Note: the PDK is modified. The flow below ran on ASAP7 with modified .lib files, in which the cells' delays, pin capacitances and power were randomly rescaled. The results are therefore not those of the original ASAP7. The other PDK files (.lef, .gds, wire RC) are unchanged.

File: src/rtl/sub_lectura_hs_pkg.sv
// Shared types and operand-formatting helpers for the Booth operand-read stage.
package booth_pkg;
  localparam int ANCHO_DEF = 4;
  localparam int PROF_DEF  = 2;
  // Helpers work on a wide container; callers cast the result to their real width.
  localparam int MAXW      = 64;
  localparam int IW        = $clog2(MAXW);

  typedef struct packed {
    logic [ANCHO_DEF:0]   m;
    logic [ANCHO_DEF+1:0] q;
    logic                 sgn;
  } entry_t;

  // Extend a w-bit operand by one bit (sign or zero); bits above w are filled too.
  function automatic logic [MAXW:0] ext_m(input logic [MAXW-1:0] a, input int w,
                                          input logic sgn);
    logic [MAXW:0] mask;
    mask = {(MAXW+1){1'b1}} << w;
    return (sgn && a[IW'(w-1)]) ? ({1'b0, a} | mask) : {1'b0, a};
  endfunction

  // Extended multiplier with the Q(-1) bit appended as zero.
  function automatic logic [MAXW+1:0] ext_q(input logic [MAXW-1:0] b, input int w,
                                            input logic sgn);
    return {ext_m(b, w, sgn), 1'b0};
  endfunction
endpackage

File: src/rtl/sub_lectura_hs_if.sv
// Handshake bus between the operand source, the read stage and the Booth core.
interface sub_lectura_hs_if #(parameter int ANCHO = 4, parameter int PROF = 2);
  logic                       in_valid;
  logic                       in_ready;
  logic [ANCHO-1:0]           in_a;
  logic [ANCHO-1:0]           in_b;
  logic                       in_signed;
  logic                       out_valid;
  logic                       out_ready;
  logic [ANCHO:0]             out_m;
  logic [ANCHO+1:0]           out_q;
  logic                       out_signed;
  logic [$clog2(PROF+1)-1:0]  count;

  modport slave (
    input  in_valid, in_a, in_b, in_signed, out_ready,
    output in_ready, out_valid, out_m, out_q, out_signed, count
  );
  modport master (
    output in_valid, in_a, in_b, in_signed, out_ready,
    input  in_ready, out_valid, out_m, out_q, out_signed, count
  );
endinterface

File: src/rtl/sub_lectura_hs_fifo.sv
// Circular entry buffer with occupancy count; any depth, pointers wrap at PROF-1.
module fifo_lectura #(
  parameter int  PROF = 2,
  parameter type T    = booth_pkg::entry_t
) (
  input  logic                      clk,
  input  logic                      rst,
  input  logic                      i_push,
  input  logic                      i_pop,
  input  T                          i_data,
  output T                          o_data,
  output logic [$clog2(PROF+1)-1:0] o_count,
  output logic                      o_full,
  output logic                      o_empty
);
  localparam int CW = $clog2(PROF+1);
  localparam int PW = (PROF > 1) ? $clog2(PROF) : 1;

  T              r_mem [PROF];
  logic [PW-1:0] r_wr, r_rd, w_last;
  logic [CW-1:0] r_count;

  function automatic logic [PW-1:0] nxt(input logic [PW-1:0] p);
    return (p == PW'(PROF-1)) ? '0 : p + 1'b1;
  endfunction

  always_ff @(posedge clk or negedge rst) begin
    if (!rst) begin
      r_wr    <= '0;
      r_rd    <= '0;
      r_count <= '0;
      for (int i = 0; i < PROF; i++) r_mem[i] <= '0;
    end else begin
      if (i_push) begin
        r_mem[r_wr] <= i_data;
        r_wr        <= nxt(r_wr);
      end
      if (i_pop) r_rd <= nxt(r_rd);
      case ({i_push, i_pop})
        2'b10:   r_count <= r_count + 1'b1;
        2'b01:   r_count <= r_count - 1'b1;
        default: ;
      endcase
    end
  end

  // While empty, show the slot just behind the read pointer so outputs hold the last entry.
  assign w_last  = (r_rd == '0) ? PW'(PROF-1) : r_rd - 1'b1;
  assign o_empty = (r_count == '0);
  assign o_full  = (r_count == CW'(PROF));
  assign o_count = r_count;
  assign o_data  = o_empty ? r_mem[w_last] : r_mem[r_rd];
endmodule

File: src/rtl/sub_lectura_hs.sv
// Operand-read stage: formats multiplicand/multiplier at push and queues them for the Booth core.
module sub_lectura_hs
  import booth_pkg::*;
#(
  parameter int ANCHO = ANCHO_DEF,
  parameter int PROF  = PROF_DEF
) (
  input logic              clk,
  input logic              rst,
  sub_lectura_hs_if.slave  bus
);
  typedef struct packed {
    logic [ANCHO:0]   m;
    logic [ANCHO+1:0] q;
    logic             sgn;
  } ent_t;

  ent_t                      w_in, w_head;
  logic                      w_push, w_pop, w_full, w_empty;
  logic [$clog2(PROF+1)-1:0] w_count;

  always_comb begin
    w_in     = '0;
    w_in.m   = (ANCHO+1)'(ext_m(MAXW'(bus.in_a), ANCHO, bus.in_signed));
    w_in.q   = (ANCHO+2)'(ext_q(MAXW'(bus.in_b), ANCHO, bus.in_signed));
    w_in.sgn = bus.in_signed;
  end

  // in_ready is purely occupancy based, so a full buffer never takes a push even on a pop cycle.
  assign w_push = bus.in_valid && !w_full;
  assign w_pop  = !w_empty && bus.out_ready;

  fifo_lectura #(.PROF(PROF), .T(ent_t)) u_fifo (
    .clk     (clk),
    .rst     (rst),
    .i_push  (w_push),
    .i_pop   (w_pop),
    .i_data  (w_in),
    .o_data  (w_head),
    .o_count (w_count),
    .o_full  (w_full),
    .o_empty (w_empty)
  );

  assign bus.in_ready   = !w_full;
  assign bus.out_valid  = !w_empty;
  assign bus.out_m      = w_head.m;
  assign bus.out_q      = w_head.q;
  assign bus.out_signed = w_head.sgn;
  assign bus.count      = w_count;
endmodule

File: src/flat_wrapper.sv
// flat-port wrapper written by rule: the top's interface ports become plain ports
module sub_lectura_hs_flat import booth_pkg::*;
#(
  parameter int ANCHO = ANCHO_DEF,
  parameter int PROF  = PROF_DEF
)
  (clk, rst, bus_in_valid, bus_in_a, bus_in_b, bus_in_signed, bus_out_ready, bus_in_ready, bus_out_valid, bus_out_m, bus_out_q, bus_out_signed, bus_count);
  sub_lectura_hs_if #(.ANCHO(ANCHO), .PROF(PROF)) bus_i ();
  input logic clk;
  input logic rst;
  input wire logic [$bits(bus_i.in_valid)-1:0] bus_in_valid;
  input wire logic [$bits(bus_i.in_a)-1:0] bus_in_a;
  input wire logic [$bits(bus_i.in_b)-1:0] bus_in_b;
  input wire logic [$bits(bus_i.in_signed)-1:0] bus_in_signed;
  input wire logic [$bits(bus_i.out_ready)-1:0] bus_out_ready;
  output wire logic [$bits(bus_i.in_ready)-1:0] bus_in_ready;
  output wire logic [$bits(bus_i.out_valid)-1:0] bus_out_valid;
  output wire logic [$bits(bus_i.out_m)-1:0] bus_out_m;
  output wire logic [$bits(bus_i.out_q)-1:0] bus_out_q;
  output wire logic [$bits(bus_i.out_signed)-1:0] bus_out_signed;
  output wire logic [$bits(bus_i.count)-1:0] bus_count;
  assign bus_i.in_valid = bus_in_valid;
  assign bus_i.in_a = bus_in_a;
  assign bus_i.in_b = bus_in_b;
  assign bus_i.in_signed = bus_in_signed;
  assign bus_i.out_ready = bus_out_ready;
  assign bus_in_ready = bus_i.in_ready;
  assign bus_out_valid = bus_i.out_valid;
  assign bus_out_m = bus_i.out_m;
  assign bus_out_q = bus_i.out_q;
  assign bus_out_signed = bus_i.out_signed;
  assign bus_count = bus_i.count;
  sub_lectura_hs #(.ANCHO(ANCHO), .PROF(PROF)) u_core (.clk(clk), .rst(rst), .bus(bus_i));
endmodule
File: config.mk
export PLATFORM = asap7
export DESIGN_NAME = sub_lectura_hs_flat
export DESIGN_NICKNAME = d
export VERILOG_FILES = /design/src/rtl/sub_lectura_hs_pkg.sv /design/src/rtl/sub_lectura_hs_if.sv /design/src/rtl/sub_lectura_hs_fifo.sv /design/src/rtl/sub_lectura_hs.sv /design/src/flat_wrapper.sv
export SDC_FILE = /design/constraint.sdc
export NUM_CORES = 1
export LEC_CHECK = 0
export ABC_AREA = 1
export BUFFER_PORTS_ARGS = -buffer_cell BUFx2_ASAP7_75t_R
export CORE_MARGIN = 1.2
export CORE_UTILIZATION = 42
export CORNER = WC
export CTS_CLUSTER_DIAMETER = 5
export CTS_CLUSTER_SIZE = 14
export DETAILED_ROUTE_END_ITERATION = 7
export SYNTH_ARGS = -nofsm -noshare
export SYNTH_HDL_FRONTEND = slang
export SYNTH_SLANG_ARGS = --single-unit
export WC_NLDM_LIB_FILES = /design/modified/asap7sc7p5t_AO_RVT_SS_nldm_211120.lib /design/modified/asap7sc7p5t_INVBUF_RVT_SS_nldm_220122.lib /design/modified/asap7sc7p5t_OA_RVT_SS_nldm_211120.lib /design/modified/asap7sc7p5t_SIMPLE_RVT_SS_nldm_211120.lib /design/modified/asap7sc7p5t_SEQ_RVT_SS_nldm_220123.lib
File: constraint.sdc
# times in ps, capacitances in fF
create_clock -name clk -period 320 [get_ports clk]
set_input_delay 80 -clock clk [delete_from_list [all_inputs] [get_ports clk]]
set_output_delay 80 -clock clk [all_outputs]
set_load 2 [all_outputs]
File: asap7_excerpts/config.mk
# From asap7/config.mk (excerpt)
# A value set with ?= is a default, which the design's own settings replace.
export DONT_USE_CELLS          = *x1p*_ASAP7* *xp*_ASAP7*
export DONT_USE_CELLS          += SDF* ICG*
export IO_PLACER_H             ?= M4
export IO_PLACER_V             ?= M5
export MIN_ROUTING_LAYER       ?= M2
export MIN_CLK_ROUTING_LAYER   ?= M4
export MAX_ROUTING_LAYER       ?= M7
File: asap7_excerpts/tech.lef
# From asap7/lef/asap7_tech_1x_201209.lef (excerpt)
LAYER M2
  TYPE ROUTING ;
  DIRECTION HORIZONTAL ;
  WIDTH 0.018 ;
  PITCH 0.045 0.036 ;
END M2
LAYER M3
  TYPE ROUTING ;
  DIRECTION VERTICAL ;
  PITCH 0.036 ;
  WIDTH 0.018 ;
END M3
LAYER M4
  TYPE ROUTING ;
  DIRECTION HORIZONTAL ;
  PITCH 0.048 ;
  WIDTH 0.024 ;
END M4
LAYER M5
  TYPE ROUTING ;
  DIRECTION VERTICAL ;
  PITCH 0.048 ;
  WIDTH 0.024 ;
END M5
LAYER M6
  TYPE ROUTING ;
  DIRECTION HORIZONTAL ;
  PITCH 0.064 ;
  WIDTH 0.032 ;
END M6
LAYER M7
  TYPE ROUTING ;
  DIRECTION VERTICAL ;
  PITCH 0.064 ;
  WIDTH 0.032 ;
  TYPE ROUTING ;
  DIRECTION VERTICAL ;
END M7
# From asap7/lef/asap7sc7p5t_28_R_1x_220121a.lef (excerpt)
SITE asap7sc7p5t
  CLASS CORE ;
  SIZE 0.054 BY 0.270 ;
END asap7sc7p5t
File: asap7_excerpts/setRC.tcl
# From asap7/setRC.tcl (excerpt)
# kohm/um and fF/um, for estimates until the routed wires are extracted.
set_layer_rc -layer M2 -resistance 4.62311E-02 -capacitance 1.84542E-01
set_layer_rc -layer M3 -resistance 3.63251E-02 -capacitance 1.53955E-01
set_layer_rc -layer M4 -resistance 2.03083E-02 -capacitance 1.89434E-01
set_layer_rc -layer M5 -resistance 1.93005E-02 -capacitance 1.71593E-01
set_layer_rc -layer M6 -resistance 1.18619E-02 -capacitance 1.76146E-01
set_layer_rc -layer M7 -resistance 1.25311E-02 -capacitance 1.47030E-01
set_wire_rc -signal -resistance 3.23151E-02 -capacitance 1.73323E-01
set_wire_rc -clock -resistance 5.13971E-02 -capacitance 1.44549E-01
File: asap7_excerpts/modified/cells.lib
/* modified .lib: these are not the original PDK's values */
/* Excerpt of the modified library that the flow read. It holds, for a selection of cell families,
   the type with the most instances after synthesis (run 1). Some cells of the worst setup path
   after synthesis (run 1) are included. Delay tables are given for some arcs of that path, cut to
   the rows and columns near its slews and loads. Further tables are examples, with their first few
   index points only. All files have the units and conditions of the first. Other cells, attributes
   and tables are omitted. */
/* /design/modified/asap7sc7p5t_AO_RVT_SS_nldm_211120.lib (modified) */
library (asap7sc7p5t_AO_RVT_SS_nldm_211120) {
  delay_model : table_lookup;
  capacitive_load_unit (1,ff);
  leakage_power_unit : "1pW";
  time_unit : "1ps";
  voltage_unit : "1V";
  nom_voltage : 0.63;
  lu_table_template (delay_template_7x7_x1) {
    variable_1 : input_net_transition;
    variable_2 : total_output_net_capacitance;
  }
  cell (AOI21x1_ASAP7_75t_R) {
    area : 0.11664;
    leakage_power () {
      value : 2062;
    }
    pin (Y) {
      direction : output;
      function : "(!A1 * !B) + (!A2 * !B)";
      timing () {
        related_pin : "A1";
        timing_sense : negative_unate;
        timing_type : combinational;
        cell_rise (delay_template_7x7_x1) {
          index_1 ("5, 10");
          index_2 ("0.36, 0.72, 1.44");
          values ( \
            "12.4058, 14.9378, 19.8129", \
            "13.6304, 16.1808, 21.1264" \
          );
        }
      }
    }
    pin (A1) {
      direction : input;
      capacitance : 0.792677;
    }
    pin (A2) {
      direction : input;
      capacitance : 0.681721;
    }
    pin (B) {
      direction : input;
      capacitance : 0.821089;
    }
  }
}
/* /design/modified/asap7sc7p5t_INVBUF_RVT_SS_nldm_220122.lib (modified) */
library (asap7sc7p5t_INVBUF_RVT_SS_nldm_211120) {
  lu_table_template (delay_template_7x7_x1) {
    variable_1 : input_net_transition;
    variable_2 : total_output_net_capacitance;
  }
  cell (BUFx12f_ASAP7_75t_R) {
    area : 0.26244;
    pin (Y) {
      direction : output;
      function : "A";
      timing () {
        related_pin : "A";
        timing_sense : positive_unate;
        timing_type : combinational;
        cell_rise (delay_template_7x7_x1) {
          index_1 ("20, 40");
          index_2 ("11.52, 23.04, 46.08");
          values ( \
            "19.7415, 24.2657, 32.7257", \
            "23.9845, 28.4803, 37.0094" \
          );
        }
      }
    }
    pin (A) {
      direction : input;
      capacitance : 1.71887;
    }
  }
  cell (BUFx3_ASAP7_75t_R) {
    area : 0.08748;
    leakage_power () {
      value : 3536.06;
    }
    pin (Y) {
      direction : output;
      function : "A";
    }
    pin (A) {
      direction : input;
      capacitance : 0.464289;
    }
  }
  cell (INVx1_ASAP7_75t_R) {
    area : 0.04374;
    leakage_power () {
      value : 1138.52;
    }
    pin (Y) {
      direction : output;
      function : "!A";
      timing () {
        related_pin : "A";
        timing_sense : negative_unate;
        timing_type : combinational;
        cell_rise (delay_template_7x7_x1) {
          index_1 ("5, 10");
          index_2 ("0.72, 1.44, 2.88");
          values ( \
            "9.63795, 14.1846, 23.1623", \
            "11.3543, 15.9323, 24.9204" \
          );
        }
      }
    }
    pin (A) {
      direction : input;
      capacitance : 0.520889;
    }
  }
}
/* /design/modified/asap7sc7p5t_OA_RVT_SS_nldm_211120.lib (modified) */
library (asap7sc7p5t_OA_RVT_SS_nldm_211120) {
  lu_table_template (delay_template_7x7_x1) {
    variable_1 : input_net_transition;
    variable_2 : total_output_net_capacitance;
  }
  power_lut_template (power_template_7x7_x1) {
    variable_1 : input_transition_time;
    variable_2 : total_output_net_capacitance;
  }
  cell (OAI21x1_ASAP7_75t_R) {
    area : 0.11664;
    leakage_power () {
      value : 2157.41;
    }
    pin (Y) {
      direction : output;
      function : "(!A1 * !A2) + (!B)";
      timing () {
        related_pin : "A1";
        timing_sense : negative_unate;
        timing_type : combinational;
        cell_rise (delay_template_7x7_x1) {
          index_1 ("5, 10, 20");
          index_2 ("0.72, 1.44");
          values ( \
            "12.9964, 17.0179", \
            "14.2097, 18.2121", \
            "16.8116, 20.8241" \
          );
        }
      }
      internal_power () {
        related_pin : "B";
        when : "(!A1 * A2)";
        rise_power (power_template_7x7_x1) {
          index_1 ("5, 10, 20");
          index_2 ("0.72, 1.44, 2.88");
          values ( \
            "0.177013, 0.179228, 0.181171", \
            "0.173866, 0.176076, 0.17921", \
            "0.169623, 0.1726, 0.174689" \
          );
        }
      }
    }
    pin (A1) {
      direction : input;
      capacitance : 0.832874;
    }
    pin (A2) {
      direction : input;
      capacitance : 0.708237;
    }
    pin (B) {
      direction : input;
      capacitance : 0.945724;
    }
  }
}
/* /design/modified/asap7sc7p5t_SIMPLE_RVT_SS_nldm_211120.lib (modified) */
library (asap7sc7p5t_SIMPLE_RVT_SS_nldm_211120) {
  lu_table_template (delay_template_7x7_x1) {
    variable_1 : input_net_transition;
    variable_2 : total_output_net_capacitance;
  }
  power_lut_template (power_template_7x7_x1) {
    variable_1 : input_transition_time;
    variable_2 : total_output_net_capacitance;
  }
  cell (NAND2x2_ASAP7_75t_R) {
    area : 0.1458;
    leakage_power () {
      value : 2876.1;
    }
    pin (Y) {
      direction : output;
      function : "(!A) + (!B)";
      timing () {
        related_pin : "A";
        timing_sense : negative_unate;
        timing_type : combinational;
        cell_rise (delay_template_7x7_x1) {
          index_1 ("40, 80, 160");
          index_2 ("1.44, 2.88, 5.76");
          values ( \
            "21.7977, 26.2678, 34.0494", \
            "29.2862, 35.441, 45.4655", \
            "39.8377, 48.2215, 61.8479" \
          );
        }
      }
      timing () {
        related_pin : "B";
        timing_sense : negative_unate;
        timing_type : combinational;
        cell_rise (delay_template_7x7_x1) {
          index_1 ("10, 20, 40");
          index_2 ("1.44, 2.88, 5.76");
          values ( \
            "11.5286, 15.5422, 23.1389", \
            "14.3422, 18.2218, 25.9975", \
            "18.8477, 23.9578, 31.9827" \
          );
        }
        cell_fall (delay_template_7x7_x1) {
          index_1 ("10, 20, 40, 80");
          index_2 ("1.44, 2.88, 5.76");
          values ( \
            "8.84998, 11.5167, 16.7007", \
            "11.2156, 14.1739, 19.3601", \
            "14.411, 18.5179, 24.9022", \
            "18.458, 24.1363, 32.8703" \
          );
        }
      }
      internal_power () {
        related_pin : "B";
        rise_power (power_template_7x7_x1) {
          index_1 ("5, 10, 20");
          index_2 ("1.44, 2.88");
          values ( \
            "0.223089, 0.229875", \
            "0.2163, 0.224475", \
            "0.206717, 0.211366" \
          );
        }
      }
    }
    pin (A) {
      direction : input;
      capacitance : 1.48671;
    }
    pin (B) {
      direction : input;
      capacitance : 1.58609;
    }
  }
  cell (NOR2x1_ASAP7_75t_R) {
    area : 0.08748;
    leakage_power () {
      value : 2366.93;
    }
    pin (Y) {
      direction : output;
      function : "(!A * !B)";
      timing () {
        related_pin : "A";
        timing_sense : negative_unate;
        timing_type : combinational;
        cell_rise (delay_template_7x7_x1) {
          index_1 ("5, 10, 20");
          index_2 ("0.72, 1.44");
          values ( \
            "16.0364, 21.384", \
            "17.9133, 23.3006", \
            "21.1625, 26.5901" \
          );
        }
      }
    }
    pin (A) {
      direction : input;
      capacitance : 0.742762;
    }
    pin (B) {
      direction : input;
      capacitance : 0.754967;
    }
  }
  cell (TIEHIx1_ASAP7_75t_R) {
    area : 0.04374;
    leakage_power () {
      value : 1.9072;
    }
    pin (H) {
      direction : output;
      function : "1";
    }
  }
  cell (XNOR2x2_ASAP7_75t_R) {
    area : 0.16038;
    leakage_power () {
      value : 3837.55;
    }
    pin (Y) {
      direction : output;
      function : "(A * B) + (!A * !B)";
      timing () {
        related_pin : "A";
        timing_sense : positive_unate;
        timing_type : combinational;
        when : "B";
        cell_rise (delay_template_7x7_x1) {
          index_1 ("5, 10, 20");
          index_2 ("1.44, 2.88");
          values ( \
            "21.5914, 25.576", \
            "22.4874, 26.4735", \
            "24.2535, 28.2323" \
          );
        }
      }
    }
    pin (A) {
      direction : input;
      capacitance : 0.857081;
    }
    pin (B) {
      direction : input;
      capacitance : 0.815851;
    }
  }
}
/* /design/modified/asap7sc7p5t_SEQ_RVT_SS_nldm_220123.lib (modified) */
library (asap7sc7p5t_SEQ_RVT_SS_nldm_220123) {
  lu_table_template (delay_template_7x7) {
    variable_1 : input_net_transition;
    variable_2 : total_output_net_capacitance;
  }
  power_lut_template (passive_power_template_7x1) {
    variable_1 : input_transition_time;
  }
  cell (DFFASRHQNx1_ASAP7_75t_R) {
    area : 0.37908;
    leakage_power () {
      value : 5045.53;
    }
    pin (QN) {
      direction : output;
      function : "IQN";
      timing () {
        related_pin : "CLK";
        timing_sense : non_unate;
        timing_type : rising_edge;
        cell_fall (delay_template_7x7) {
          index_1 ("5, 10");
          index_2 ("1.44, 2.88, 5.76, 11.52");
          values ( \
            "73.5527, 85.1931, 102.044, 128.83", \
            "75.0723, 86.715, 103.555, 130.37" \
          );
        }
      }
    }
    pin (CLK) {
      direction : input;
      capacitance : 0.347186;
      internal_power () {
        when : "(!D * !RESETN * !SETN * !QN)";
        rise_power (passive_power_template_7x1) {
          index_1 ("5, 10, 20");
          values ( \
            "0.171937, 0.170664, 0.168647" \
          );
        }
      }
    }
    pin (D) {
      direction : input;
      capacitance : 0.422249;
    }
    pin (RESETN) {
      direction : input;
      capacitance : 0.56322;
    }
    pin (SETN) {
      direction : input;
      capacitance : 0.821128;
    }
    ff (IQN,IQNN) {
      clear : "!SETN";
      clocked_on : "CLK";
      next_state : "!D";
      preset : "!RESETN";
    }
  }
}
(results with the modified .lib)
Word level (Yosys, flattened, before mapping)
Cells that the tools add are included.
Storage, ports and cells
  bits in registers: 28
  bits in latches: 0
  RAM bits: 0
  ROM bits: 0
  output and inout bits: 16
  word-level logic and storage cells: 49
  memories: 0
Operators by class
  add/sub/neg operators: 5
  multiply operators: 0
  div/mod/pow operators: 0
  $lt $le $gt $ge: 4
  eq/ne operators: 3
  shift operators: 0
  multiplexer cells: 16
  bitwise gates (word level): 3
  reduce and logical (&&, ||, !) cells: 9
Operators by type and width (count)
  12-bit two-way mux: 8
  24-bit bitwise mux: 1
  12-bit demux with 1-bit select: 1
  5-bit two-way mux: 2
  2-bit greater-or-equal comparator (second input constant): 3
  1-bit inverter with 2-bit output: 3
  1-bit logical AND: 5
  2-bit equality test (second input constant): 2
  2-bit case mux with 2 select lines: 1
  1-bit two-way mux: 3
  1-bit adder (second input constant): 2
  2-bit by 1-bit adder with 2-bit output (second input constant): 1
  2-bit by 1-bit equality test with 1-bit output (second input constant): 1
  1-bit zero test: 2
  2-bit zero test: 1
  2-bit by 1-bit less-than comparator with 1-bit output (second input constant): 1
  2-bit nonzero test: 1
  2-bit by 1-bit subtractor with 2-bit output (second input constant): 1
  1-bit subtractor (second input constant): 1

Longest topological paths before layout
Gate-level depths: netlist (run 1).
  depth after elaboration: 7
  mapped depth: 7

Cells and area by module
From an unflattened synthesis (run 1), not the netlist that was laid out.
Unflattened totals
  cell total of the unflattened synthesis: 227
  area, all modules: 31.172 sq um
By module, submodules not included
  fifo_lectura: times used 1, cells each 216, area each 30.341 sq um
  sub_lectura_hs: times used 1, cells each 11, area each 0.831 sq um

Worst setup path before layout (run 1)
Ideal clock, no wire load.
  kind: reg-to-output
  start point: register u_core.u_fifo.r_count[1] (netlist: u_core.u_fifo.o_count[1])
  end point: output bus_out_m[0]
  arrival time: 225.7 ps
  required time: 240.0 ps
  setup slack: 14.3 ps
  cell stages (with the launch flop): 7
  buffers on the path: 1
  cell sequence: DFFASRHQNx1 > NAND2x2 > NAND2x2 > NAND2x2 > BUFx12f > NAND2x2 > NAND2x2
Between the ends
  longest elaborated chain between the ends: 2
Ends and longest elaborated chain
  start, declared: line sub_lectura_hs_fifo.sv:21  | logic [CW-1:0] r_count;
  start signal, assigned: line sub_lectura_hs_fifo.sv:40  | 2'b10: r_count <= r_count + 1'b1;
  start signal, assigned: line sub_lectura_hs_fifo.sv:41  | 2'b01: r_count <= r_count - 1'b1;
  2-bit zero test: line sub_lectura_hs_fifo.sv:49  | assign o_empty = (r_count == '0);
  12-bit two-way mux: line sub_lectura_hs_fifo.sv:52  | assign o_data = o_empty ? r_mem[w_last] : r_mem[r_rd];
  end, declared: line flat_wrapper.sv:18  | output wire logic [$bits(bus_i.out_m)-1:0] bus_out_m;
No other way between the ends.

Worst setup path in the final report (run 1)
  start point: register u_core.u_fifo.r_count[0] (netlist: u_core.u_fifo.o_count[0])
  end point: output bus_out_q[2]
Between the ends
  longest elaborated chain between the ends: 2
Ends and longest elaborated chain
  2-bit zero test: line sub_lectura_hs_fifo.sv:49
  12-bit two-way mux: line sub_lectura_hs_fifo.sv:52
  end, declared: line flat_wrapper.sv:19  | output wire logic [$bits(bus_i.out_q)-1:0] bus_out_q;
No other way between the ends.

The excerpt's cells in the synthesized netlist (run 1)
Cells by type
  OAI21x1: count 47, area of all instances 5.482 sq um
  INVx1: count 36, area of all instances 1.575 sq um
  DFFASRHQNx1: count 26, area of all instances 9.856 sq um
  NAND2x2: count 23, area of all instances 3.353 sq um
  BUFx3: count 5, area of all instances 0.437 sq um
  BUFx12f: count 2, area of all instances 0.525 sq um
  NOR2x1: count 2, area of all instances 0.175 sq um
  XNOR2x2: count 1, area of all instances 0.160 sq um
  AOI21x1: count 1, area of all instances 0.117 sq um
  TIEHIx1: count 1, area of all instances 0.044 sq um
  types not in the excerpt (9): count 34, area of all instances 4.432 sq um
  all cells: count 178, area of all instances 26.157 sq um

Cell delays on the worst setup path before layout (run 1)
Ideal clock, no wire load.
Launch
  kind: reg-to-output
  clock arrival at the launching flip-flop: 0.0 ps
Arcs
  DFFASRHQNx1: timing arc CLK -> QN, edge in and out rise -> fall, slew at the input 0.0 ps, load 5.69 fF, arc delay 100.1 ps
  NAND2x2: timing arc A -> Y, edge in and out fall -> rise, slew at the input 70.8 ps, load 4.35 fF, arc delay 38.2 ps
  NAND2x2: timing arc B -> Y, edge in and out rise -> fall, slew at the input 44.0 ps, load 3.05 fF, arc delay 19.5 ps
  NAND2x2: timing arc B -> Y, edge in and out fall -> rise, slew at the input 21.7 ps, load 3.25 fF, arc delay 19.7 ps
  BUFx12f: timing arc A -> Y, edge in and out rise -> rise, slew at the input 31.3 ps, load 14.96 fF, arc delay 23.5 ps
  NAND2x2: timing arc B -> Y, edge in and out rise -> fall, slew at the input 16.7 ps, load 1.58 fF, arc delay 10.7 ps
  NAND2x2: timing arc B -> Y, edge in and out fall -> rise, slew at the input 13.2 ps, load 2.00 fF, arc delay 14.0 ps
At the end point
  arrival time: 225.7 ps
  required time: 240.0 ps
  setup slack: 14.3 ps

(results with the modified .lib)
==> flow_summary.yaml, run 1 <==
outcome:
  status: "complete, but fails checks"
  violations: "setup timing"
synthesis:
  ys_types: 19
  synthArstFlopShare: 1.00
  syn_inst: 178
  yosysTopAreaCell: "DFFASRHQNx1"
  synth_common_cells: "47 x OAI21x1, 36 x INVx1, 26 x DFFASRHQNx1"
  synth_ff_type: "DFFASRHQNx1"
  yosysMostFrequentCell: "OAI21x1"
  ys_ff_latch: 26
  ys_warn_count: 1
  synth.avg_cell_area_um2: 0.147
  yosys-top-cells-area: "DFFASRHQNx1 38%, OAI21x1 21%, NAND2x2 13%, NAND3x1 8.0%, INVx1 6.0%"
  netlist_area_um2: 26.2
  ys_seq_area_frac: 0.377
  netlist.area_leader.share: 0.377
floorplan:
  dieArea_um2: 106
  row_count: 28
  fp.dieW_um: 10.3
  core_um2: 59.2
  initial_core_util: 0.442
  fp.dieH_um: 10.3
  pin_count: 29
flow_run:
  max_cap_viol_count: 0
timing:
  setup_viol: 11
  report.final.slew_viol_count: 0
  fin_ws_ps: -18.5
  fin_skew_ps: 4.61
  fmaxAchievable_ghz: 2.95
  finalCriticalPeriod_ps: 339
  finalCritPeriodShare: 1.06
  max_slew.worst_pin.slew_ps: 100
  rsz0062_at_grt: "true"
  hold_viol: 0
  maxSlewHeadroom: 0.688
  hold_slack_ps: 38.7
worst_setup_path:
  crit_path_start_kind: "flop"
  reg2reg_depth: 6
  crit_slowest_cell: "DFFASRHQNx1"
  cp-end-kind: "primary output"
  cpMostUsedCell: "NAND2x2"
  crit_required_ps: 240
  max_stage_delay_ps: 74
  critPathArrivalTime_ps: 259
  critPathMaxFanout: 11
  path_class: "flop to primary output"
  path_cells: "BUFx3 > NAND2x2 > NAND2x2 > BUFx10 > NAND3x2 > NAND2x2 > BUFx2"
place:
  placed_cells: 282
  portBuffers: 27
  routabilityCongestion: 0.546
  dpl_cell_area_um2: 30.2
  hpwlAfterDp_um: 330
clock_network:
  clkSlewWorstSetupHoldPaths_ps: 39
  cts_buffers: 3
  cts_sinks: 26
  cts_buffer_depth: 2
  cts-root-buf: "BUFx2"
  cts_hold_buffers: 0
  htreeDepth: 1
  clock_latency_ps: 45
  cts_tree: "done"
cells_and_area:
  antenna_cells: 0
  nets: 249
  drive_gt1_frac: 0.366
  multiInputGateArea_um2: 14.3
  post-route-util: 0.558
  ff_latch_area_um2: 9.86
  fin_cells: 291
  final_area_um2: 33.0
  fill_cells: 356
  area_growth_pct: 26.3
pwr:
  ir_worst_vdd_v: 0.00321
  powerDensity_nw_per_um2: 15200
  leakage_nw: 360
  p_total_mw: 0.501
routing:
  remaining_drc_errors: 0
  ant_nets: 0
  vias_per_cell: 5.68
  wl_um: 450
  routed-via-count: 1654
  wire_per_inst_um: 1.55
  first_iter_violations: 34
  dr.pass1.iters: 4
hold_path:
  hp-class: "primary input to async pin"
grt:
  grt.total_usage: 0.0566
  grt_remaining_overflow: 0
  grt_max_degree: 27
  grt_pass1_vias: 1535
  grt_pass1_wl_um: 779
[area by class of cell]
class	instances	share of cell area
Clock buffer	4	0.0102
Inverter	38	0.0539
Tie cell	27	0.0358
Multi-Input combinational cell	99	0.434
Timing Repair Buffer	41	0.118
Sequential cell	26	0.298
Tap cell	56	0.0494
[final timing paths]
| check | endpoint | startpoint | slack (ps) |
|---|---|---|---|
| hold / removal | u_core.u_fifo.r_mem[10] | rst | 39 |
| setup / recovery | bus_out_q[2] | u_core.u_fifo.o_count[0] | -19 |
| hold reg to reg | u_core.u_fifo.r_mem[11] | u_core.u_fifo.r_mem[11] | 77 |
| min in group clk | u_core.u_fifo.r_rd | bus_out_ready | 44 |
| max in group asynchronous | u_core.u_fifo.r_mem[3] | rst | 252 |
| setup reg to reg | u_core.u_fifo.r_wr | u_core.u_fifo.o_count[0] | 70 |
[power by group]
| part | internal [mW] | total (mW) | switching (mW) |
|---|---|---|---|
| clock | 0.00928 | 0.0287 | 0.0194 |
| combinational | 0.132 | 0.362 | 0.230 |
| sequential | 0.101 | 0.110 | 0.00895 |
[cell families (layout without fill, tap and decap cells)]
logic type             after synthesis  count (layout)  synth area share
XOR/XNOR                             2               2            0.0123
AO/OA/AOI/OAI                       48              48             0.214
AND/OR/NAND/NOR                     49              49             0.267
buffers and inverters               51              83             0.127
other                                2              27           0.00334
flip-flops                          26              26             0.377
[stage by stage]
stage          setup slack [ps]  setup TNS (ps)
2_1_floorplan              14.3               0
3_3_place_gp               18.2               0
3_5_place_dp               16.2               0
4_1_cts                   -18.2            -187
5_1_grt                   -29.6            -312
6_report                  -18.5            -182
[sequential cells by signal, indices dropped and copies added, names as in the netlist]
| register | cells |
|---|---|
| u_core.u_fifo.r_mem | 22 |
| u_core.u_fifo.o_count | 2 |
| u_core.u_fifo.r_rd | 1 |
| u_core.u_fifo.r_wr | 1 |
[worst max-delay path, delay by kind of cell (launching register included)]
| kind | cells | cell delay (ps) |
|---|---|---|
| and+or+nand+nor | 4 | 61 |
| buffers and inverters | 3 | 73 |
| DFF | 1 | 73 |
[placed cells by master (no fill, tap or decap), drive strengths merged]
cell type / synthesis / layout
INV: 38 / 38
XOR2: 1 / 1
XNOR2: 1 / 1
NAND2: 32 / 32
NAND3: 15 / 15
TIELO: 1 / 1
AOI21: 1 / 1
NOR2: 2 / 2
OAI21: 47 / 47
BUF: 13 / 45
TIEHI: 1 / 26
DFFASRHQN: 26 / 26
[layer usage]
layer  track usage  routed length (um)  vias to the layer above
M7               0                   0                        -
M5          0.0166                  17                        0
M2           0.134                 176                      936
M6               0                   0                        0
M3           0.111                 226                       78
M4          0.0134                  30                       20
M1               -                   -                      620
[timing repair]
| item | 4_1_cts | 5_1_grt |
|---|---|---|
| setup buffers | 4 | 0 |
| resized for setup | 33 | 0 |
| cloned | 1 | 0 |
| setup endpoints to repair | 11 | 11 |
| pin swaps | 8 | 0 |
(Power assumes the default switching activity.)
==> run 2: changes to the inputs <==
Settings changed: CORE_MARGIN 1.2 to default.
(results with the modified .lib)
==> flow_summary.yaml, run 2 (synthesized netlist as in run 1, its figures left out) <==
cells_and_area:
  drive_gt1_frac: 0.373
  antenna_cells: 0
  top_register: "u_core.u_fifo.r_mem"
  final_common_cell: "OAI21x1"
  nets: 250
  multiInputGateArea_um2: 14.5
  layout_common_cells: "47 x OAI21x1, 36 x INVx1, 26 x DFFASRHQNx1, 26 x TIEHIx1, 25 x NAND2x2"
  ff_latch_area_um2: 9.86
  area_growth_pct: 28.5
  largest_register_ffs: 22
  fill_cells: 359
routing:
  vias_per_cell: 5.55
  remaining_drc_errors: 0
  wire_per_inst_um: 1.52
  routed-via-count: 1621
  wl_um: 444
  ant_nets: 0
  first_iter_violations: 35
  dr.pass1.iters: 3
timing:
  fmaxAchievable_ghz: 2.95
  finalCriticalPeriod_ps: 339
  finalSetupTns_ps: -178
  rsz0062_at_grt: "true"
  max_slew.worst_pin.slew_ps: 99.9
  setup_viol: 11
  fin_ws_ps: -18.5
  report.final.slew_viol_count: 0
  maxSlewHeadroom: 0.688
  finalCritPeriodShare: 1.06
  fin_skew_ps: 4.43
  hold_viol: 0
worst_setup_path:
  path_cells: "BUFx3 > NAND2x2 > NAND2x2 > NAND2x2 > BUFx6f > NAND2x2 > NAND2x2 > BUFx6f"
  critPathArrivalTime_ps: 259
  worstReg2RegStart: "u_core.u_fifo.o_count[0]"
  max_stage_delay_ps: 74
  path_class: "flop to primary output"
  cp-end-kind: "primary output"
  crit_path_start_kind: "flop"
  critPathMaxFanout: 5
  r2r-end: "u_core.u_fifo.r_wr"
  reg2reg_depth: 6
  crit_required_ps: 240
  cpMostUsedCell: "NAND2x2"
  rrSetupSlack_ps: 73
  crit_slowest_cell: "DFFASRHQNx1"
flow_run:
  max_cap_viol_count: 0
pwr:
  leakage_nw: 380
  p_total_mw: 0.523
  powerDensity_nw_per_um2: 15600
  ir_worst_vdd_v: 0.00339
outcome:
  violations: "setup timing"
  status: "complete, but fails checks"
floorplan:
  core_um2: 59.2
  fp.dieH_um: 9.89
  row_count: 28
  initial_core_util: 0.442
  pin_count: 29
  dieArea_um2: 97.8
  fp.dieW_um: 9.89
place:
  portBuffers: 27
  hpwlAfterDp_um: 310
  routabilityCongestion: 0.526
clock_network:
  clkSlewWorstSetupHoldPaths_ps: 41
  cts_hold_buffers: 0
  cts-root-buf: "BUFx2"
  htreeDepth: 1
  cts_sinks: 26
  cts_buffers: 3
  cts_tree: "done"
  cts_buffer_depth: 2
  clock_latency_ps: 46
grt:
  grt_max_degree: 27
  grt.total_usage: 0.0601
  grt_remaining_overflow: 0
  grt_pass1_wl_um: 748
  grt_pass1_vias: 1571
hold_path:
  hp-class: "primary input to async pin"
==> run 2: cell types whose count changed in the layout (fill, tap and decap cells not counted), sizes merged <==
| cell | previous run | this run |
|---|---|---|
| INV | 38 | 39 |
==> run 2: final cells by class <==
| type | count | area share |
|---|---|---|
| clock buffers | 3 | 0.00650 |
| clock inverters | 1 | 0.00217 |
| inverters | 38 | 0.0525 |
| multi-input cells | 99 | 0.430 |
| flip-flops and latches | 26 | 0.293 |
| well taps | 56 | 0.0486 |
| tie cells | 27 | 0.0351 |
| repair buffers | 42 | 0.132 |
==> run 2: critical path, delay by kind of cell (launching register included) <==
kind | cells | cell delay [ps]
buffers and inverters | 3 | 62
AND/OR/NAND/NOR | 5 | 74
flip-flops | 1 | 74
==> run 2: worst max path at each step <==
| stage | from | to | slack, ps | cells after the start |
|---|---|---|---|---|
| 6_report | u_core.u_fifo.o_count[1] | bus_out_m[3] | -19 | 8 |
| 4_1_cts | u_core.u_fifo.o_count[0] | bus_out_m[3] | -21 | 8 |
| 3_5_place_dp | u_core.u_fifo.o_count[0] | bus_out_q[4] | 13 | 5 |
| 5_1_grt | u_core.u_fifo.o_count[0] | bus_out_m[3] | -31 | 8 |
| 3_3_place_gp | u_core.u_fifo.o_count[0] | bus_out_q[4] | 17 | 5 |
| 2_1_floorplan | u_core.u_fifo.o_count[1] | bus_out_m[0] | 14 | 6 |
==> run 2: power by group <==
group          switching [mW]  internal (mW)  total, mW  leakage [nW]
clock network          0.0204        0.00658     0.0270          5.24
logic                   0.237          0.149      0.386           299
registers             0.00881          0.101      0.110          75.2
total                   0.266          0.257      0.523           380
==> run 2: through the flow <==
step | util | setup slack [ps] | hold WS [ps] | std cells | cell area (um^2)
floorplan | - | 14.3 | 56.8 | 203 | 27.3
global placement | 0.510 | 16.5 | 77.1 | 283 | 30.2
detailed placement | 0.510 | 12.9 | 77.7 | 283 | 30.2
CTS | 0.567 | -21.0 | 38.7 | 291 | 33.5
global route | 0.568 | -30.7 | 39.0 | 292 | 33.6
finish | 0.568 | -18.5 | 37.8 | 292 | 33.6
==> run 2: metal layers <==
metal	track usage	wire length [um]	up-vias
M1	-	-	622
M2	0.136	176	918
M3	0.121	225	59
M4	0.0153	24	22
M5	0.0211	17	0
M6	0	0	0
M7	0	0	-
==> run 2: what timing repair did <==
action | CTS | global route
setup buffers | 4 | 1
setup endpoints to repair | 11 | 11
pin swaps | 2 | 2
gates resized for setup | 48 | 0
==> run 3: changes to the inputs <==
Settings changed: SYNTH_HIERARCHICAL from default to 1, SYNTH_MINIMUM_KEEP_SIZE from default to 0.
(results with the modified .lib)
==> flow_summary.yaml, run 3 <==
place:
  routabilityCongestion: 0.508
  hpwlAfterDp_um: 316
  portBuffers: 28
synthesis:
  yosysTopAreaCell: "DFFASRHQNx1"
  synthArstFlopShare: 1.00
  ys_ff_latch: 28
  synth.avg_cell_area_um2: 0.137
  yosysMostFrequentCell: "NOR2x1"
  syn_inst: 227
  yosys-top-cells-area: "DFFASRHQNx1 34%, NOR2x1 14%, OAI21x1 9.7%, OA21x2 7.9%, NAND2x1 7.6%"
  synth_common_cells: "49 x NOR2x1, 28 x DFFASRHQNx1, 27 x NAND2x1"
  ys_seq_area_frac: 0.341
  netlist_area_um2: 31.2
  ys_warn_count: 34
  ys_types: 18
  netlist.area_leader.share: 0.341
  synth_ff_type: "DFFASRHQNx1"
routing:
  remaining_drc_errors: 0
  vias_per_cell: 5.54
  ant_nets: 0
  wl_um: 509
  routed-via-count: 1824
  first_iter_violations: 37
  dr.pass1.iters: 2
  wire_per_inst_um: 1.55
timing:
  maxSlewHeadroom: 0.664
  fmaxAchievable_ghz: 2.99
  finalCriticalPeriod_ps: 334
  fin_skew_ps: 2.72
  finalCritPeriodShare: 1.04
  rsz0062_at_grt: "true"
  report.final.slew_viol_count: 0
  max_slew.worst_pin.slew_ps: 108
  hold_viol: 0
  setup_viol: 12
  fin_ws_ps: -14.2
floorplan:
  pin_count: 29
  fp.dieH_um: 10.6
  dieArea_um2: 113
  core_um2: 71.9
  initial_core_util: 0.434
  fp.dieW_um: 10.6
  row_count: 31
cells_and_area:
  post-route-util: 0.511
  top_register: "u_core/u_fifo/r_mem"
  final_common_cell: "NOR2x2"
  fill_cells: 407
  area_growth_pct: 17.8
  layout_common_cells: "32 x NOR2x2, 28 x DFFASRHQNx1, 28 x TIEHIx1"
  antenna_cells: 0
  drive_gt1_frac: 0.494
  largest_register_ffs: 24
  nets: 282
clock_network:
  clock_latency_ps: 44
  htreeDepth: 1
  cts_buffers: 3
  cts-root-buf: "BUFx2"
  cts_hold_buffers: 0
  cts_buffer_depth: 2
  clkSlewWorstSetupHoldPaths_ps: 40
  cts_tree: "done"
  cts_sinks: 28
grt:
  grt_pass1_vias: 1747
  grt_pass1_wl_um: 816
  grt_max_degree: 29
  grt_remaining_overflow: 0
  grt.total_usage: 0.0570
worst_setup_path:
  startpoint: "u_core/u_fifo/r_rd"
  crit_required_ps: 240
  critPathArrivalTime_ps: 254
  r2r-end: "u_core/u_fifo/o_count[1]"
  worstReg2RegStart: "u_core/u_fifo/o_count[0]"
  critPathMaxFanout: 6
  path_class: "flop to primary output"
  rrSetupSlack_ps: 26
  crit_end: "bus_out_q[4]"
  crit_path_start_kind: "flop"
  reg2reg_depth: 10
  cp-end-kind: "primary output"
pwr:
  p_total_mw: 0.647
  ir_worst_vdd_v: 0.00423
  powerDensity_nw_per_um2: 17600
  leakage_nw: 469
outcome:
  status: "complete, but fails checks"
  violations: "setup timing"
flow_run:
  max_cap_viol_count: 0
hold_path:
  hp-class: "primary input to async pin"
-- run 3: layout make-up --
class / count / area [um^2] / share of cell area
clock buffer: 3 / 0.219 / 0.00595
inverter: 13 / 0.846 / 0.0230
multi-input combinational: 148 / 17.2 / 0.467
sequential: 28 / 10.6 / 0.289
tap: 62 / 1.81 / 0.0492
tie: 30 / 1.31 / 0.0357
timing repair buffer: 42 / 4.34 / 0.118
timing repair inverter: 3 / 0.423 / 0.0115
-- run 3: cell families after synthesis --
family,synth area share
buffers and inverters,0.162
and+or+nand+nor,0.293
other,0.00281
DFF,0.341
xor gates and xnor gates,0.0257
AOI/OAI and AO/OA,0.176
-- run 3: per-layer routing --
layer  up-vias  routed length (um)  part of all wire  global-route usage
M2        1017                 210              0.41               0.132
M4          21                  27             0.053              0.0138
M3          56                 258              0.51               0.116
M7           -                   0                 0                   0
M5           0                  13             0.026              0.0147
M6           0                   0                 0                   0
M1         730                   -                 -                   -
-- run 3: worst min path at each step --
| stage | start | to |
|---|---|---|
| floorplan | rst | u_core/u_fifo/o_count[0] |
| global placement | u_core/u_fifo/r_mem[22] | u_core/u_fifo/r_mem[22] |
| detailed placement | u_core/u_fifo/r_mem[15] | u_core/u_fifo/r_mem[15] |
| CTS | rst | u_core/u_fifo/r_mem[7] |
| global route | rst | u_core/u_fifo/r_mem[4] |
| finish | rst | u_core/u_fifo/r_mem[4] |
-- run 3: timing repair --
action / CTS / global route
setup endpoints to repair: 14 / 14
setup buffers: 5 / 2
pin swaps: 3 / 5
resized for setup: 53 / 15
cloned: 3 / 2
-- run 3: power by group --
| part | leakage (nW) | switching [mW] | total (mW) | internal, mW |
|---|---|---|---|---|
| Clock | 3.54 | 0.0196 | 0.0256 | 0.00592 |
| Sequential | 93.9 | 0.0514 | 0.170 | 0.118 |
| Combinational | 372 | 0.244 | 0.452 | 0.207 |
| Total | 469 | 0.315 | 0.647 | 0.331 |
-- run 3: critical path, cell delays in order (launching register included) --
cell and delay, ps:
DFFASRHQNx1 84, BUFx3 30, INVx6 18, NOR2x1 19
OAI21x1 23, NAND2x2 11, BUFx2 21
-- run 3: stage by stage --
step / cell area, um^2 / instances / setup TNS (ps) / hold WS, ps / worst slack [ps]
after global placement: 32.5 / 314 / 0 / 87.3 / 5.79
final: 36.7 / 329 / -137 / 40.5 / -14.2
after floorplan: 32.4 / 255 / 0 / 56.8 / 7.59
after global routing: 36.7 / 329 / -248 / 41.2 / -22.7
after detailed placement: 32.5 / 314 / 0 / 87.1 / 9.06
after CTS: 35.7 / 325 / -113 / 41.5 / -11.4
